[src/rtl/avr_cpu_pkg.sv]
// avr_cpu_pkg: opcode match patterns, FSM/class encodings and offset widths shared by the flow sequencer
package avr_cpu_pkg;
  typedef enum logic [1:0] {S_EXEC, S_FLUSH, S_LPM_WAIT, S_LPM_WB} state_e;
  typedef enum logic [2:0] {C_NONE, C_RJMP, C_RCALL, C_RET, C_BRBS, C_BRBC, C_LPM} iclass_e;
  typedef struct packed {
    logic [15:0] mask;
    logic [15:0] value;
  } op_match_t;
  localparam op_match_t OP_RJMP   = '{16'hF000, 16'hC000};
  localparam op_match_t OP_RCALL  = '{16'hF000, 16'hD000};
  localparam op_match_t OP_RET    = '{16'hFFFF, 16'h9508};
  localparam op_match_t OP_BRBX   = '{16'hF800, 16'hF000};
  localparam op_match_t OP_LPM_R0 = '{16'hFFFF, 16'h95C8};
  localparam op_match_t OP_LPM_Z  = '{16'hFE0F, 16'h9004};
  localparam op_match_t OP_LPM_ZP = '{16'hFE0F, 16'h9005};
  localparam int K12_W = 12;
  localparam int K7_W  = 7;
  function automatic logic op_is(input logic [15:0] op, input op_match_t m);
    return (op & m.mask) == m.value;
  endfunction
endpackage

[src/rtl/avr_cpu_flow_if.sv]
// avr_cpu_flow_if: control bundle between the flow sequencer (master) and the fetch unit (slave)
interface avr_cpu_flow_if #(parameter int PC_WIDTH = 16);
  logic [15:0]         opcode;
  logic [7:0]          sreg;
  logic [15:0]         z_addr;
  logic [7:0]          lpm_data;
  logic [PC_WIDTH-1:0] pc_update;
  logic                hold;
  logic                write_stack;
  logic                read_stack;
  logic                lpm_read;
  logic [PC_WIDTH-1:0] lpm_addr;
  logic                reg_wr_en;
  logic [4:0]          reg_wr_addr;
  logic [7:0]          reg_wr_data;
  logic                z_inc;
  logic                busy;
  modport master(
    input  opcode, sreg, z_addr, lpm_data,
    output pc_update, hold, write_stack, read_stack, lpm_read, lpm_addr,
           reg_wr_en, reg_wr_addr, reg_wr_data, z_inc, busy
  );
  modport slave(
    output opcode, sreg, z_addr, lpm_data,
    input  pc_update, hold, write_stack, read_stack, lpm_read, lpm_addr,
           reg_wr_en, reg_wr_addr, reg_wr_data, z_inc, busy
  );
endinterface

[src/rtl/avr_cpu_flow_decode.sv]
// avr_cpu_flow_decode: combinational classifier giving class, sign-extended offset, Rd, SREG bit and Z+ flag
module avr_cpu_flow_decode
  import avr_cpu_pkg::*;
#(
  parameter int PC_WIDTH = 16
) (
  input  logic [15:0]         opcode,
  output iclass_e             iclass,
  output logic [PC_WIDTH-1:0] offset,
  output logic [4:0]          rd,
  output logic [2:0]          bsel,
  output logic                zp
);
  logic [PC_WIDTH-1:0] k12;
  logic [PC_WIDTH-1:0] k7;
  logic                brb;
  assign k12 = {{(PC_WIDTH-K12_W){opcode[11]}}, opcode[11:0]};
  assign k7  = {{(PC_WIDTH-K7_W){opcode[9]}}, opcode[9:3]};
  assign brb = op_is(opcode, OP_BRBX);
  always_comb begin
    iclass = op_is(opcode, OP_RJMP)  ? C_RJMP  :
             op_is(opcode, OP_RCALL) ? C_RCALL :
             op_is(opcode, OP_RET)   ? C_RET   :
             brb                     ? (opcode[10] ? C_BRBC : C_BRBS) :
             (op_is(opcode, OP_LPM_R0) || op_is(opcode, OP_LPM_Z) || op_is(opcode, OP_LPM_ZP)) ? C_LPM :
             C_NONE;
    offset = brb ? k7 : k12;
    rd     = op_is(opcode, OP_LPM_R0) ? 5'd0 : opcode[8:4];
    bsel   = opcode[2:0];
    zp     = op_is(opcode, OP_LPM_ZP);
  end
endmodule

[src/rtl/avr_cpu_flow.sv]
// avr_cpu_flow: control-flow sequencer driving fetch (jumps, calls, returns, branches, LPM)
module avr_cpu_flow
  import avr_cpu_pkg::*;
#(
  parameter int PC_WIDTH    = 16,
  parameter int LPM_LATENCY = 1
) (
  input logic            clk,
  input logic            rst,
  avr_cpu_flow_if.master bus
);
  state_e              state_q, state_d;
  logic [1:0]          cnt_q, cnt_d;
  logic [4:0]          rd_q, rd_d;
  logic                zp_q, zp_d;
  logic [PC_WIDTH-1:0] addr_q, addr_d;
  logic [7:0]          data_q, data_d;
  iclass_e             iclass;
  logic [PC_WIDTH-1:0] offset;
  logic [4:0]          rd;
  logic [2:0]          bsel;
  logic                zp;
  logic                taken;
  avr_cpu_flow_decode #(.PC_WIDTH(PC_WIDTH)) u_decode (
    .opcode(bus.opcode),
    .iclass(iclass),
    .offset(offset),
    .rd(rd),
    .bsel(bsel),
    .zp(zp)
  );
  assign taken = bus.sreg[bsel] ^ (iclass == C_BRBC);
  always_ff @(posedge clk) begin
    if (!rst) begin
      state_q <= S_EXEC;
      cnt_q   <= '0;
      rd_q    <= '0;
      zp_q    <= 1'b0;
      addr_q  <= '0;
      data_q  <= '0;
    end else begin
      state_q <= state_d;
      cnt_q   <= cnt_d;
      rd_q    <= rd_d;
      zp_q    <= zp_d;
      addr_q  <= addr_d;
      data_q  <= data_d;
    end
  end
  always_comb begin
    state_d = state_q;
    cnt_d   = cnt_q;
    rd_d    = rd_q;
    zp_d    = zp_q;
    addr_d  = addr_q;
    data_d  = data_q;
    bus.pc_update   = '0;
    bus.hold        = 1'b0;
    bus.write_stack = 1'b0;
    bus.read_stack  = 1'b0;
    bus.lpm_read    = 1'b0;
    bus.lpm_addr    = '0;
    bus.reg_wr_en   = 1'b0;
    bus.reg_wr_addr = '0;
    bus.reg_wr_data = '0;
    bus.z_inc       = 1'b0;
    bus.busy        = state_q != S_EXEC;
    case (state_q)
      S_EXEC: begin
        if (iclass == C_RJMP || iclass == C_RCALL || ((iclass == C_BRBS || iclass == C_BRBC) && taken)) begin
          bus.pc_update   = offset;
          bus.hold        = 1'b1;
          bus.write_stack = iclass == C_RCALL;
          state_d         = S_FLUSH;
        end else if (iclass == C_RET) begin
          bus.read_stack = 1'b1;
          bus.hold       = 1'b1;
          state_d        = S_FLUSH;
        end else if (iclass == C_LPM) begin
          bus.lpm_read = 1'b1;
          bus.lpm_addr = PC_WIDTH'(bus.z_addr);
          bus.hold     = 1'b1;
          addr_d       = PC_WIDTH'(bus.z_addr);
          rd_d         = rd;
          zp_d         = zp;
          cnt_d        = 2'(LPM_LATENCY - 1);
          state_d      = S_LPM_WAIT;
        end
      end
      S_FLUSH: state_d = S_EXEC;
      S_LPM_WAIT: begin
        bus.hold     = 1'b1;
        bus.lpm_addr = addr_q;
        cnt_d        = cnt_q != 2'd0 ? cnt_q - 2'd1 : cnt_q;
        data_d       = cnt_q == 2'd0 ? bus.lpm_data : data_q;
        state_d      = cnt_q == 2'd0 ? S_LPM_WB : S_LPM_WAIT;
      end
      S_LPM_WB: begin
        bus.reg_wr_en   = 1'b1;
        bus.reg_wr_addr = rd_q;
        bus.reg_wr_data = data_q;
        bus.z_inc       = zp_q;
        state_d         = S_EXEC;
      end
      default: state_d = S_EXEC;
    endcase
    // reset masks every strobe so an aborted instruction leaves no trace
    if (!rst) begin
      bus.pc_update   = '0;
      bus.hold        = 1'b0;
      bus.write_stack = 1'b0;
      bus.read_stack  = 1'b0;
      bus.lpm_read    = 1'b0;
      bus.lpm_addr    = '0;
      bus.reg_wr_en   = 1'b0;
      bus.reg_wr_addr = '0;
      bus.reg_wr_data = '0;
      bus.z_inc       = 1'b0;
      bus.busy        = 1'b0;
    end
  end
endmodule

[src/flat_wrapper.sv]
// flat-port wrapper written by rule: the top's interface ports become plain ports
module avr_cpu_flow_flat import avr_cpu_pkg::*;
#(
  parameter int PC_WIDTH    = 16,
  parameter int LPM_LATENCY = 1
)
  (clk, rst, bus_opcode, bus_sreg, bus_z_addr, bus_lpm_data, bus_pc_update, bus_hold, bus_write_stack, bus_read_stack, bus_lpm_read, bus_lpm_addr, bus_reg_wr_en, bus_reg_wr_addr, bus_reg_wr_data, bus_z_inc, bus_busy);
  avr_cpu_flow_if #(.PC_WIDTH(PC_WIDTH)) bus_i ();
  input logic clk;
  input logic rst;
  input wire logic [$bits(bus_i.opcode)-1:0] bus_opcode;
  input wire logic [$bits(bus_i.sreg)-1:0] bus_sreg;
  input wire logic [$bits(bus_i.z_addr)-1:0] bus_z_addr;
  input wire logic [$bits(bus_i.lpm_data)-1:0] bus_lpm_data;
  output wire logic [$bits(bus_i.pc_update)-1:0] bus_pc_update;
  output wire logic [$bits(bus_i.hold)-1:0] bus_hold;
  output wire logic [$bits(bus_i.write_stack)-1:0] bus_write_stack;
  output wire logic [$bits(bus_i.read_stack)-1:0] bus_read_stack;
  output wire logic [$bits(bus_i.lpm_read)-1:0] bus_lpm_read;
  output wire logic [$bits(bus_i.lpm_addr)-1:0] bus_lpm_addr;
  output wire logic [$bits(bus_i.reg_wr_en)-1:0] bus_reg_wr_en;
  output wire logic [$bits(bus_i.reg_wr_addr)-1:0] bus_reg_wr_addr;
  output wire logic [$bits(bus_i.reg_wr_data)-1:0] bus_reg_wr_data;
  output wire logic [$bits(bus_i.z_inc)-1:0] bus_z_inc;
  output wire logic [$bits(bus_i.busy)-1:0] bus_busy;
  assign bus_i.opcode = bus_opcode;
  assign bus_i.sreg = bus_sreg;
  assign bus_i.z_addr = bus_z_addr;
  assign bus_i.lpm_data = bus_lpm_data;
  assign bus_pc_update = bus_i.pc_update;
  assign bus_hold = bus_i.hold;
  assign bus_write_stack = bus_i.write_stack;
  assign bus_read_stack = bus_i.read_stack;
  assign bus_lpm_read = bus_i.lpm_read;
  assign bus_lpm_addr = bus_i.lpm_addr;
  assign bus_reg_wr_en = bus_i.reg_wr_en;
  assign bus_reg_wr_addr = bus_i.reg_wr_addr;
  assign bus_reg_wr_data = bus_i.reg_wr_data;
  assign bus_z_inc = bus_i.z_inc;
  assign bus_busy = bus_i.busy;
  avr_cpu_flow #(.PC_WIDTH(PC_WIDTH), .LPM_LATENCY(LPM_LATENCY)) u_core (.clk(clk), .rst(rst), .bus(bus_i));
endmodule
[config.mk]
export PLATFORM = asap7
export DESIGN_NAME = avr_cpu_flow_flat
export DESIGN_NICKNAME = d
export VERILOG_FILES = /design/src/rtl/avr_cpu_pkg.sv /design/src/rtl/avr_cpu_flow_if.sv /design/src/rtl/avr_cpu_flow_decode.sv /design/src/rtl/avr_cpu_flow.sv /design/src/flat_wrapper.sv
export SDC_FILE = /design/constraint.sdc
export NUM_CORES = 1
export LEC_CHECK = 0
export BUFFER_PORTS_ARGS = -buffer_cell BUFx2_ASAP7_75t_R
export CAP_MARGIN = 30
export CORE_UTILIZATION = 25
export CORNER = WC
export DETAILED_ROUTE_END_ITERATION = 7
export GPL_ROUTABILITY_DRIVEN = 0
export PLACE_DENSITY_LB_ADDON = 0.1
export SYNTH_ARGS = -nofsm -noshare
export SYNTH_HDL_FRONTEND = slang
export SYNTH_SLANG_ARGS = --single-unit
export TNS_END_PERCENT = 1
[constraint.sdc]
# times in ps, capacitances in fF
create_clock -name clk -period 1546 [get_ports clk]
set_input_delay 309.2 -clock clk [delete_from_list [all_inputs] [get_ports clk]]
set_output_delay 309.2 -clock clk [all_outputs]
set_load 5 [all_outputs]
# [Word-level counts from Yosys, hierarchy flattened]
# Index checks and enable logic that the tools add are counted.
[classes] addsub=1 magnitude_cmp=1 n_eq_ne=21 n_mux=53 bitwise_logic=3 reduce_logical=15
[ops] cell="$mux W16" n=8
[ops] cell="$eq A16 B16 Y1 const B" n=2
[ops] cell="$pmux W16 S2" n=1
[ops] cell="$mux W1" n=23
[ops] cell="$eq A11 B11 Y1 const B" n=2
[ops] cell="$mux W8" n=2
[ops] cell="$mux W3" n=5
[ops] cell="$mux W5" n=3
[ops] cell="$mux W2" n=7
[ops] cell="$eq A3 B3 Y1 const B" n=3
[ops] cell="$eq A4 B4 Y1 const B" n=2
[ops] cell="$eq A3 B2 Y1 const B" n=2
[ops] cell="$pmux W2 S3" n=1
[ops] cell="$reduce_bool A2 Y1" n=3
[ops] cell="$eq A5 B5 Y1 const B" n=1
[ops] cell="$logic_or A1 B1 Y1" n=5
[ops] cell="$reduce_and A5 Y1" n=1
[ops] cell="$eq A2 B2 Y1 const B" n=2
[ops] cell="$logic_not A2 Y1" n=2
[ops] cell="$lt A3 B4 Y1 const B" n=1
[ops] cell="$ne A2 B1 Y1 const B" n=2
[ops] cell="$ne A2 B2 Y1 const B" n=2
[ops] cell="$ne A4 B1 Y1 const B" n=1
[ops] cell="$pmux W2 S2" n=1
[ops] cell="11 further kinds" n=12
[totals] ff_bits=34 input_bits=50 output_inout_bits=52 elab_cells=100

# [Longest topological paths before layout]
# Gate-level depths: netlist (run 1).
[logic_depth] word_depth=15 depth_mapped=10

# [Cells and area by module]
# Synthesis (run 1) repeated with hierarchy kept, for this count alone.
[unflattened] cells_unflattened=353 area_unflattened_um2=40.926
[modules_own_cells] mod="avr_cpu_flow" instances=1 cells_each=287 area_per_inst_um2=35.313 seq_area_each_um2=9.914
[modules_own_cells] mod="avr_cpu_flow_decode" instances=1 cells_each=66 area_per_inst_um2=5.613 seq_area_each_um2=0.000

# [Worst setup path after synthesis (run 1)]
# Ideal clock, no wire load.
[synth_timing] path_kind="input to output" from="in bus_opcode[0]" to="out bus_pc_update[12]" t_arrival_ps=685.6 setup_slack_ps=551.2 path_stages=10 cell_sequence="BUFx6f INVx5 NAND2x1 AO33x2 OR3x1 AOI21x1 OA21x2 BUFx2 OA21x2 BUFx2"
[synth_between] elab_chain_cells=15
[synth_rtl] element="from (decl)" line_no="flat_wrapper.sv:11" text="input wire logic [$bits(bus_i.opcode)-1:0] bus_opcode;"
[synth_rtl] element="$eq A16 B16 Y1 or $eq A11 B11 Y1 (tied branches)" line_no="avr_cpu_pkg.sv:19" text="return (op & m.mask) == m.value;"
[synth_rtl] element="$logic_or A1 B1 Y1 (2 in a row)" line_no="avr_cpu_flow_decode.sv:25" text="(op_is(opcode, OP_LPM_R0) || op_is(opcode, OP_LPM_Z) || op_is(opcode, OP_LPM_ZP)) ? C_LPM :"
[synth_rtl] element="$mux W3" line_no="avr_cpu_flow_decode.sv:25"
[synth_rtl] element="$mux W3" line_no="avr_cpu_flow_decode.sv:24" text="brb ? (opcode[10] ? C_BRBC : C_BRBS) :"
[synth_rtl] element="$mux W3" line_no="avr_cpu_flow_decode.sv:23" text="op_is(opcode, OP_RET) ? C_RET :"
[synth_rtl] element="$mux W3" line_no="avr_cpu_flow_decode.sv:22" text="op_is(opcode, OP_RCALL) ? C_RCALL :"
[synth_rtl] element="$mux W3" line_no="avr_cpu_flow_decode.sv:21" text="iclass = op_is(opcode, OP_RJMP) ? C_RJMP :"
[synth_rtl] element="$eq A3 B3 Y1 (on tied branches)" line_no="avr_cpu_flow.sv:32, avr_cpu_flow.sv:70"
[synth_rtl] element="$xor A1 B1 Y1 or $logic_or A1 B1 Y1 (tied branches)" line_no="avr_cpu_flow.sv:32, avr_cpu_flow.sv:70"
[synth_rtl] element="$logic_and A1 B1 Y1" line_no="avr_cpu_flow.sv:70" text="if (iclass == C_RJMP || iclass == C_RCALL || ((iclass == C_BRBS || iclass == C_BRBC) && taken)) begin"
[synth_rtl] element="$logic_or A1 B1 Y1 *" line_no="avr_cpu_flow.sv:70"
[synth_rtl] element="$mux W16 *" line_no="avr_cpu_flow.sv:70"
[synth_rtl] element="$mux W16 *" line_no="avr_cpu_flow.sv:68" text="case (state_q)"
[synth_rtl] element="$mux W16 *" line_no="avr_cpu_flow.sv:108" text="if (!rst) begin"
[synth_rtl] element="to (decl)" line_no="flat_wrapper.sv:15" text="output wire logic [$bits(bus_i.pc_update)-1:0] bus_pc_update;"
# Mark *: on every way between the ends. The rest lies on a longest branch, timed or not. The select of a mux whose other input is x is not followed.

# [Worst setup path in the final report (run 1)]
[layout_timing] from="in bus_opcode[0]" to="out bus_lpm_addr[1]"
[layout_between] elab_chain_cells=15
[layout_rtl] element="$eq A16 B16 Y1 or $eq A11 B11 Y1 (tied branches)" line_no="avr_cpu_pkg.sv:19"
[layout_rtl] element="$logic_or A1 B1 Y1 (2 in a row)" line_no="avr_cpu_flow_decode.sv:25"
[layout_rtl] element="$mux W3" line_no="avr_cpu_flow_decode.sv:25"
[layout_rtl] element="$mux W3" line_no="avr_cpu_flow_decode.sv:24"
[layout_rtl] element="$mux W3" line_no="avr_cpu_flow_decode.sv:23"
[layout_rtl] element="$mux W3" line_no="avr_cpu_flow_decode.sv:22"
[layout_rtl] element="$mux W3" line_no="avr_cpu_flow_decode.sv:21"
[layout_rtl] element="$eq A3 B3 Y1 (on tied branches)" line_no="avr_cpu_flow.sv:32, avr_cpu_flow.sv:70"
[layout_rtl] element="$xor A1 B1 Y1 or $logic_or A1 B1 Y1 (tied branches)" line_no="avr_cpu_flow.sv:32, avr_cpu_flow.sv:70"
[layout_rtl] element="$logic_and A1 B1 Y1" line_no="avr_cpu_flow.sv:70"
[layout_rtl] element="$logic_or A1 B1 Y1" line_no="avr_cpu_flow.sv:70"
[layout_rtl] element="$mux W16 *" line_no="avr_cpu_flow.sv:70"
[layout_rtl] element="$pmux W16 S2 *" line_no="avr_cpu_flow.sv:68"
[layout_rtl] element="$mux W16 *" line_no="avr_cpu_flow.sv:108"
[layout_rtl] element="to (decl)" line_no="flat_wrapper.sv:20" text="output wire logic [$bits(bus_i.lpm_addr)-1:0] bus_lpm_addr;"
# Marked as above.

==> flow_summary_export.csv, run 1 <==
group,metric,value,unit
setup_path,crit_fanout,17,
timing,setup_slack,472,ps
grt,grt_overflow,0,
pwr,pwr-share-comb,14.4,%
drt,m2Wirelength,368,microns
cts,htree_levels,2,
cts,cts_tree,"done",
grt,grt_max_degree,41,
cells_and_area,regArea,9.91,sq um
pwr,p_sw,0.00000980,W
timing,slew_viol_final,0,
logic_synthesis,yosysTopAreaCellShare,27.8,%
die,start_util,25.9,%
drt,route.m3.wl,370,microns
cells_and_area,diodes,0,
drt,drt-total-wl,855,microns
timing,slew_headroom,20.3,%
logic_synthesis,syn_nets,361,
cts,insertion_delay,79,ps
logic_synthesis,synth_cell_types,27,
placed_design,port_buffers,101,
pwr,p_clk_share,35.8,%
drt,ant_nets,0,
grt,grt_usage,5.30,%
placed_design,pre_cts_ws,472,ps
drt,dr.first_iter.drc_count,32,
die,coreArea,138,sq um
setup_path,crit_arrival,765,ps
pwr,p_leak,602,nW
cells_and_area,final_nets,419,
drt,post_drt_wl_per_cell,1.88,microns
cts,ctsResizeCount,0,
setup_path,critPathCaptureType,"output pin",
drt,via_per_inst,5.94,
timing,setup_violations,0,
cells_and_area,utilization,29.9,%
cts,root_buffer,"BUFx4",
die,row_count,43,
logic_synthesis,synth_top_area_cell,"DFFHQNx1",
cells_and_area,layout-drive-gt1-share,51.1,%
die,die_h,13.9,microns
setup_path,path_class,"primary input to output pin",
cts,numCtsBuffers,5,
run_status,status,"finished clean",
pwr,p_int,0.0000311,W
cts,holdBufCountCts,0,
logic_synthesis,synthCells,311,
timing,fmax,931,MHz
die,top_level_ports,102,
timing,hold_violations,0,
placed_design,place_hpwl,644,microns
pwr,ir_worst_vdd,316,uV
logic_synthesis,seq_area_frac_synth,27.8,%
cts,clkSlewWorstSetupHoldPaths,32,ps
timing,finalCritPeriodShare,69.5,%
cts,cts.sinks,34,
timing,rsz0062_at_grt,"false",
cells_and_area,areaGrowthSynthToFinish,15.5,%
cells_and_area,multiInputGateArea,18.8,sq um
min_path,hold_path_class,"flop to flop",
die,fp.dieArea,194,sq um
logic_synthesis,synth_seq_cells,34,
drt,dr.pass1.iters,2,
die,dieWidth,13.9,microns
cts,clockBufferDepth,2,
cells_and_area,fillers,701,
timing,setup-tns-final,0,ps
run,cap_violations,0,
logic_synthesis,synth_warnings,1,
drt,wl_m4,69,microns
timing,period_minus_slack,1074,ps
drt,num_vias,2707,
setup_path,required,1237,ps
pwr,switching_share,23.6,%
logic_synthesis,synthTopCellsByArea,"DFFHQNx1 (28%), AND2x2 (10%), NAND2x1 (9.3%)",
timing,worst_pin_slew,255,ps
cts,postCtsSetupRepairBufs,0,
cells_and_area,fin_cells,456,
logic_synthesis,syn_area,35.7,sq um
grt,grt_pass1_wl,1300,microns
pwr,power_per_cell_area,1010,mW/mm^2
drt,drc_errors,0,
pwr,seq_power_share,49.9,%
grt,grt_pass1_vias,2622,
logic_synthesis,avgSynthCellArea,0.115,sq um
logic_synthesis,synth-async-reset-ratio,0,%
setup_path,start_kind,"primary input",
pwr,total_power,0.0000415,W
placed_design,dp.cells,448,
logic_synthesis,synth_flop_cell,"DFFHQNx1",
timing,fin_skew,5.07,ps
## synthesized netlist by cell type, types with 4 or more instances
| cell type | number |
|---|---|
| AO21x1 | 10 |
| OR3x1 | 4 |
| NAND2x1 | 38 |
| AO22x1 | 5 |
| AND2x2 | 42 |
| BUFx2 | 28 |
| INVx1 | 34 |
| OA21x2 | 5 |
| NOR2x1 | 21 |
| DFFHQNx1 | 34 |
| AND3x1 | 7 |
| OA211x2 | 27 |
| AO32x1 | 15 |
| BUFx3 | 5 |
| BUFx6f | 16 |
| AND4x1 | 4 |
## critical path: stages
cell,delay (ps)
BUFx2,44
INVx5,23
AND4x1,57
AND4x1,57
OAI21x1,29
NOR2x1,95
AO32x1,71
AND2x2,33
BUFx2,43
## power by group through the flow
stage | clock [W] | sequential (W) | combinational (W)
final | 0.0000148 | 0.0000207 | 0.00000596
after global placement | 0 | 0.0000215 | 0.00000606
after floorplan | 0 | 0.0000214 | 0.00000360
after global routing | 0.0000160 | 0.0000207 | 0.00000630
after detailed placement | 0 | 0.0000215 | 0.00000602
after CTS | 0.0000153 | 0.0000207 | 0.00000605
## state kept, by name, summed over array words and instances (netlist names)
register and count:
u_core.addr_q 16, u_core.data_q 8, u_core.state_q 2, u_core.cnt_q 2, u_core.zp_q 1, u_core.rd_q 5
## per-stage QoR
stage                     instance area, sq um  hold slack [ps]
after floorplan                           35.7             89.1
after global placement                    40.3             93.7
after detailed placement                  40.3             92.7
after CTS                                 41.2             93.6
after global routing                      41.2             98.2
final                                     41.2             93.6
## final timing paths
path	start	endpoint	slack, ps	cells after the start
worst max register to register	u_core.state_q[1]	u_core.data_q[2]	1043	5
worst min-delay path	u_core.cnt_q[1]	u_core.cnt_q[1]	94	2
worst min register to register	u_core.cnt_q[1]	u_core.cnt_q[1]	94	2
worst max-delay path	bus_opcode[0]	bus_lpm_addr[1]	472	9
## layout by cell type (no fill, tap or decap), drive strengths merged
| master | count |
|---|---|
| OA21 | 5 |
| OR2 | 2 |
| AO21 | 10 |
| INV | 35 |
| OA211 | 27 |
| AND2 | 42 |
| NAND2 | 38 |
| OAI21 | 3 |
| AO22 | 5 |
| OR4 | 1 |
| AO32 | 15 |
| AND3 | 7 |
| AOI21 | 1 |
| AND5 | 2 |
| NOR2 | 21 |
| BUF | 110 |
| NOR3 | 1 |
| OR3 | 4 |
| AND4 | 4 |
| AO33 | 2 |
| NAND3 | 1 |
| DFFHQN | 34 |
## routing by layer
layer | vias to the layer above | global-route usage, % | part of all wire, %
M7 | - | 0 | 0
M1 | 1127 | - | -
M3 | 144 | 9.77 | 43
M6 | 0 | 0 | 0
M5 | 0 | 2.40 | 5.4
M2 | 1379 | 11.8 | 43
M4 | 57 | 2.05 | 8.1
## logic make-up after synthesis
kind of cell,Yosys count,synth area share (%)
AOI/OAI and AO/OA,68,21.6
buffers and inverters,86,19.4
DFF,34,27.8
and+or+nand+nor,123,31.2
## area by class of cell
| cell class | instances | area share [%] |
|---|---|---|
| multi-input cells | 191 | 45.7 |
| clock buffers | 8 | 2.20 |
| repair buffers | 102 | 18.1 |
| flip-flops and latches | 34 | 24.1 |
| well taps | 86 | 6.09 |
| inverters | 35 | 3.86 |
No activity file was read; power rests on OpenSTA's default activity.
==> inputs of run 2 (changes only) <==
- clock period: 1546 -> 870 ps (I/O delays scaled with it)
==> flow_summary_export.csv, run 2 (synthesis results as in run 1) <==
group,metric,value,unit
die,coreArea,138,sq um
grt,m2_usage,12.4,%
cts,root_buffer,"BUFx4",
timing,rsz0062_at_grt,"false",
cells_and_area,mostFrequentLayoutCells,"BUFx2 (102), AND2x2 (42), NAND2x1 (38), INVx1 (34), DFFHQNx1 (34)",
cts,postCtsSetupRepairBufs,0,
cells_and_area,areaGrowthSynthToFinish,15.7,%
timing,worst_pin_slew,257,ps
setup_path,path_class,"primary input to output pin",
timing,finalCritPeriodShare,92.2,%
pwr,power_per_cell_area,1830,mW/mm^2
setup_path,critPathCaptureType,"output pin",
pwr,pwr-share-comb,13.6,%
timing,period_minus_slack,802,ps
die,die_h,13.9,microns
grt,grt_pass1_wl,1320,microns
cts,numCtsBuffers,5,
pwr,switching_share,23.9,%
cells_and_area,layout-drive-gt1-share,51.1,%
cts,clockBufferDepth,2,
die,start_util,25.9,%
cells_and_area,final_nets,419,
cells_and_area,fillers,696,
pwr,p_clk_share,37.8,%
grt,use_m3,9.59,%
cts,insertion_delay,79,ps
cells_and_area,largest_reg_flops,16,
cts,cts_tree,"done",
cts,cts.sinks,34,
timing,hold_violations,0,
drt,dr.pass1.iters,3,
cells_and_area,diodes,0,
grt,grt_pass1_vias,2632,
timing,fmax,1250,MHz
pwr,p_sw,0.0000180,W
timing,fin_skew,4.32,ps
grt,gr-usage-m4,2.20,%
cts,clkSlewWorstSetupHoldPaths,33,ps
cts,ctsResizeCount,0,
placed_design,port_buffers,101,
drt,num_vias,2732,
run_status,status,"finished clean",
grt,busiest_layer,"M2",
grt,grt_overflow,0,
setup_path,crit_fanout,17,
pwr,p_leak,605,nW
timing,setup_violations,0,
timing,slew_viol_final,0,
timing,slew_headroom,19.6,%
setup_path,start_kind,"primary input",
cells_and_area,reg_top3,"u_core.addr_q (16), u_core.data_q (8), u_core.rd_q (5)",
die,fp.dieArea,194,sq um
die,top_level_ports,102,
grt,grt_usage,5.35,%
placed_design,place_hpwl,646,microns
drt,drt-total-wl,857,microns
drt,ant_nets,0,
run,cap_violations,0,
setup_path,required,696,ps
die,dieWidth,13.9,microns
cells_and_area,final_common_cell,"BUFx2",
drt,drc_errors,0,
die,row_count,43,
cts,htree_levels,2,
pwr,p_int,0.0000569,W
min_path,hold_path_class,"flop to flop",
cts,holdBufCountCts,0,
cells_and_area,regMostFlops,"u_core.addr_q",
pwr,seq_power_share,48.6,%
grt,grt_max_degree,41,
setup_path,crit_arrival,628,ps
pwr,ir_worst_vdd,500,uV
setup_path,rrSetupSlack,364,ps
timing,setup-tns-final,0,ps
drt,dr.first_iter.drc_count,30,
drt,post_drt_wl_per_cell,1.88,microns
drt,via_per_inst,5.99,
cells_and_area,utilization,29.9,%
[run 2: changes by cell type in the layout (fill, tap and decap cells not counted), sizes merged]
cell and delta:
INV +1, BUF -1
[run 2: worst paths after layout]
kind	cells past startpoint	to	start
worst min register to register	2	u_core.cnt_q[1]	u_core.cnt_q[1]
worst max-delay path	9	bus_lpm_addr[8]	bus_opcode[0]
worst min-delay path	2	u_core.cnt_q[1]	u_core.cnt_q[1]
worst max register to register	5	u_core.data_q[5]	u_core.state_q[1]
[run 2: area by class of cell]
class	instances	area, sq um	area share [%]
tap	86	2.51	6.08
clock inverter	1	0.0729	0.177
inverter	35	1.59	3.85
clock buffer	7	0.919	2.23
multi-input combinational	191	18.8	45.6
sequential	34	9.91	24.0
timing repair buffer	102	7.44	18.0
[run 2: critical path, cell delays in order]
cell and delay (ps):
BUFx2 44, INVx5 23, AND4x1 57, AND4x1 57, OAI21x1 29, NOR2x1 92
AO32x1 72, AND2x2 32, BUFx2 42
[run 2: layer usage]
metal,routed length [microns],up-vias
M1,-,1127
M2,378,1381
M3,357,171
M4,76,53
M5,45,0
M6,0,0
M7,0,-
[run 2: power groups by stage]
stage,logic (W),registers (W),clock network (W)
2_1_floorplan,0.00000599,0.0000380,0
3_3_place_gp,0.0000104,0.0000382,0
3_5_place_dp,0.0000103,0.0000382,0
4_1_cts,0.0000103,0.0000367,0.0000296
5_1_grt,0.0000109,0.0000367,0.0000308
6_report,0.0000102,0.0000367,0.0000286
[run 2: through the flow]
stage	area, sq um	hold WS, ps	cells	power, W	setup slack [ps]
6_report	41.3	94.8	456	0.0000756	68.3
5_1_grt	41.3	99.2	456	0.0000783	45.9
4_1_cts	41.3	95.4	456	0.0000767	66.2
3_5_place_dp	40.3	93.3	448	0.0000485	66.8
3_3_place_gp	40.3	93.5	448	0.0000485	72.5
2_1_floorplan	35.7	89.1	311	0.0000440	146
==> inputs of run 3 (changes only) <==
--- a/config.mk
+++ b/config.mk
@@ -9,3 +9,3 @@
 export CAP_MARGIN = 30
-export CORE_UTILIZATION = 25
+export CORE_UTILIZATION = 46
 export CORNER = WC
==> constraint.sdc (replaced) <==
# times in ps, capacitances in fF
create_clock -name clk -period 870 [get_ports clk]
set_input_delay 130.5 -clock clk [delete_from_list [all_inputs] [get_ports clk]]
set_output_delay 130.5 -clock clk [all_outputs]
set_load 5 [all_outputs]
==> flow_summary_export.csv, run 3 (synthesis results as in run 1) <==
group,metric,value,unit
run_status,status,"finished clean",
setup_path,start_kind,"primary input",
grt,grt_pass1_wl,1160,microns
die,die_h,10.8,microns
cells_and_area,regMostFlops,"u_core.addr_q",
setup_path,worstPathCellList,"BUFx2 > INVx5 > AND4x1 > AND4x1 > OAI21x1 > NOR2x1 > AO32x1 > AND2x2 > BUFx2",
timing,worst_pin_slew,246,ps
min_path,min_path_cells,2,
setup_path,worstPathBufferInverterCount,3,
placed_design,place_hpwl,553,microns
cts,postCtsSetupRepairBufs,0,
timing,slew_viol_final,0,
timing,setup_slack,161,ps
setup_path,path_class,"primary input to output pin",
pwr,p_int,0.0000516,W
cts,holdBufCountCts,0,
grt,grt_pass1_vias,2716,
die,top_level_ports,102,
cts,ctsResizeCount,0,
die,coreArea,75.6,sq um
drt,ant_nets,0,
timing,setup-tns-final,0,ps
placed_design,pre_cts_ws,160,ps
cts,insertion_delay,75,ps
pwr,p_leak,599,nW
timing,hold_violations,0,
timing,period_minus_slack,709,ps
drt,dr.pass1.iters,3,
min_path,holdPathEnd,"u_core.cnt_q[1]",
die,dieWidth,10.8,microns
setup_path,r2r-start,"u_core.state_q[1]",
pwr,power_per_cell_area,1710,mW/mm^2
timing,slew_headroom,23.2,%
drt,num_vias,2714,
timing,finalCritPeriodShare,81.5,%
die,start_util,47.2,%
cells_and_area,areaGrowthSynthToFinish,13.2,%
placed_design,port_buffers,101,
grt,grt_overflow,0,
setup_path,crit_path_top_delay_cell,"NOR2x1",
setup_path,startpoint,"bus_opcode[0]",
drt,post_drt_wl_per_cell,1.68,microns
setup_path,r2r_end,"u_core.data_q[2]",
cells_and_area,reg_top3,"u_core.addr_q (16), u_core.data_q (8), u_core.rd_q (5)",
setup_path,crit_family,"simple AND/OR/NAND/NOR gates",
cts,cts.sinks,34,
cts,numCtsBuffers,5,
setup_path,crit_arrival,578,ps
cells_and_area,largest_reg_flops,16,
min_path,hold_start,"u_core.cnt_q[1]",
drt,dr.first_iter.drc_count,68,
timing,fmax,1410,MHz
drt,drt-total-wl,727,microns
pwr,pwr-share-comb,14.7,%
pwr,ir_worst_vdd,489,uV
min_path,hold_path_class,"flop to flop",
setup_path,rrSetupSlack,367,ps
setup_path,crit_fanout,17,
cells_and_area,final_nets,419,
setup_path,critPathCaptureType,"output pin",
cells_and_area,layout-drive-gt1-share,51.1,%
cts,cts_tree,"done",
cells_and_area,mostFrequentLayoutCells,"BUFx2 (108), AND2x2 (42), NAND2x1 (38), INVx1 (34), DFFHQNx1 (34)",
timing,setup_violations,0,
pwr,p_sw,0.0000169,W
setup_path,required,740,ps
run,cap_violations,0,
drt,via_per_inst,6.25,
cells_and_area,final_common_cell,"BUFx2",
setup_path,rr_worst_depth,5,
pwr,switching_share,24.4,%
cts,root_buffer,"BUFx2",
setup_path,cpPeakStageDelay,89,ps
die,row_count,32,
timing,rsz0062_at_grt,"false",
cts,htree_levels,2,
die,fp.dieArea,117,sq um
grt,grt_max_degree,41,
grt,grt_usage,7.71,%
drt,drc_errors,0,
pwr,p_clk_share,32.4,%
cells_and_area,diodes,0,
cts,clkSlewWorstSetupHoldPaths,47,ps
cts,clockBufferDepth,2,
timing,fin_skew,6.46,ps
pwr,seq_power_share,52.9,%
## run 3: cell count changes in the layout (fill, tap and decap cells not counted)
| cell | before | now |
|---|---|---|
| BUFx10 | 2 | 1 |
| BUFx2 | 102 | 108 |
| INVx3 | 1 | 0 |
| BUFx4 | 5 | 0 |
| BUFx4f | 0 | 1 |
## run 3: how the worst max path moves through the flow
stage                              endpoint  slack [ps]  cells past startpoint
after detailed placement    bus_lpm_addr[7]         160                      9
final                       bus_lpm_addr[0]         161                      9
after global placement      bus_lpm_addr[7]         166                      9
after CTS                   bus_lpm_addr[7]         159                      9
after global routing        bus_lpm_addr[0]         137                      5
after floorplan           bus_pc_update[12]         233                     10
## run 3: final cells by class
class	count	area, sq um
timing repair buffer	102	7.44
tap	64	1.87
sequential	34	9.91
fill	483	35.2
inverter	35	1.59
multi-input combinational	191	18.8
clock buffer	8	0.758
## run 3: power by group through the flow
stage          Combinational (W)  Sequential, W  Clock [W]
2_1_floorplan         0.00000599      0.0000380          0
3_3_place_gp           0.0000102      0.0000382          0
3_5_place_dp           0.0000101      0.0000382          0
4_1_cts                0.0000102      0.0000365  0.0000229
5_1_grt                0.0000106      0.0000366  0.0000241
6_report               0.0000101      0.0000366  0.0000224
## run 3: through the flow
stage	hold WS, ps	total power (W)	std cells	utilization (%)	instance area [sq um]
floorplan	89.1	0.0000440	311	-	35.7
global placement	92.8	0.0000483	426	52.4	39.6
detailed placement	93.5	0.0000483	426	52.4	39.6
CTS	92.1	0.0000696	434	53.4	40.4
global route	88.8	0.0000712	434	53.4	40.4
finish	93.5	0.0000691	434	53.4	40.4
## run 3: worst min-delay path, stage by stage, from the launching register on
cell and delay (ps):
DFFHQNx1 79, INVx1 18, AND4x1 25
## run 3: layer usage
metal  routed length, microns  track usage, %
M7                          0               0
M6                          0               0
M5                         59            3.63
M4                         71            3.24
M3                        323            14.8
M2                        272            16.2
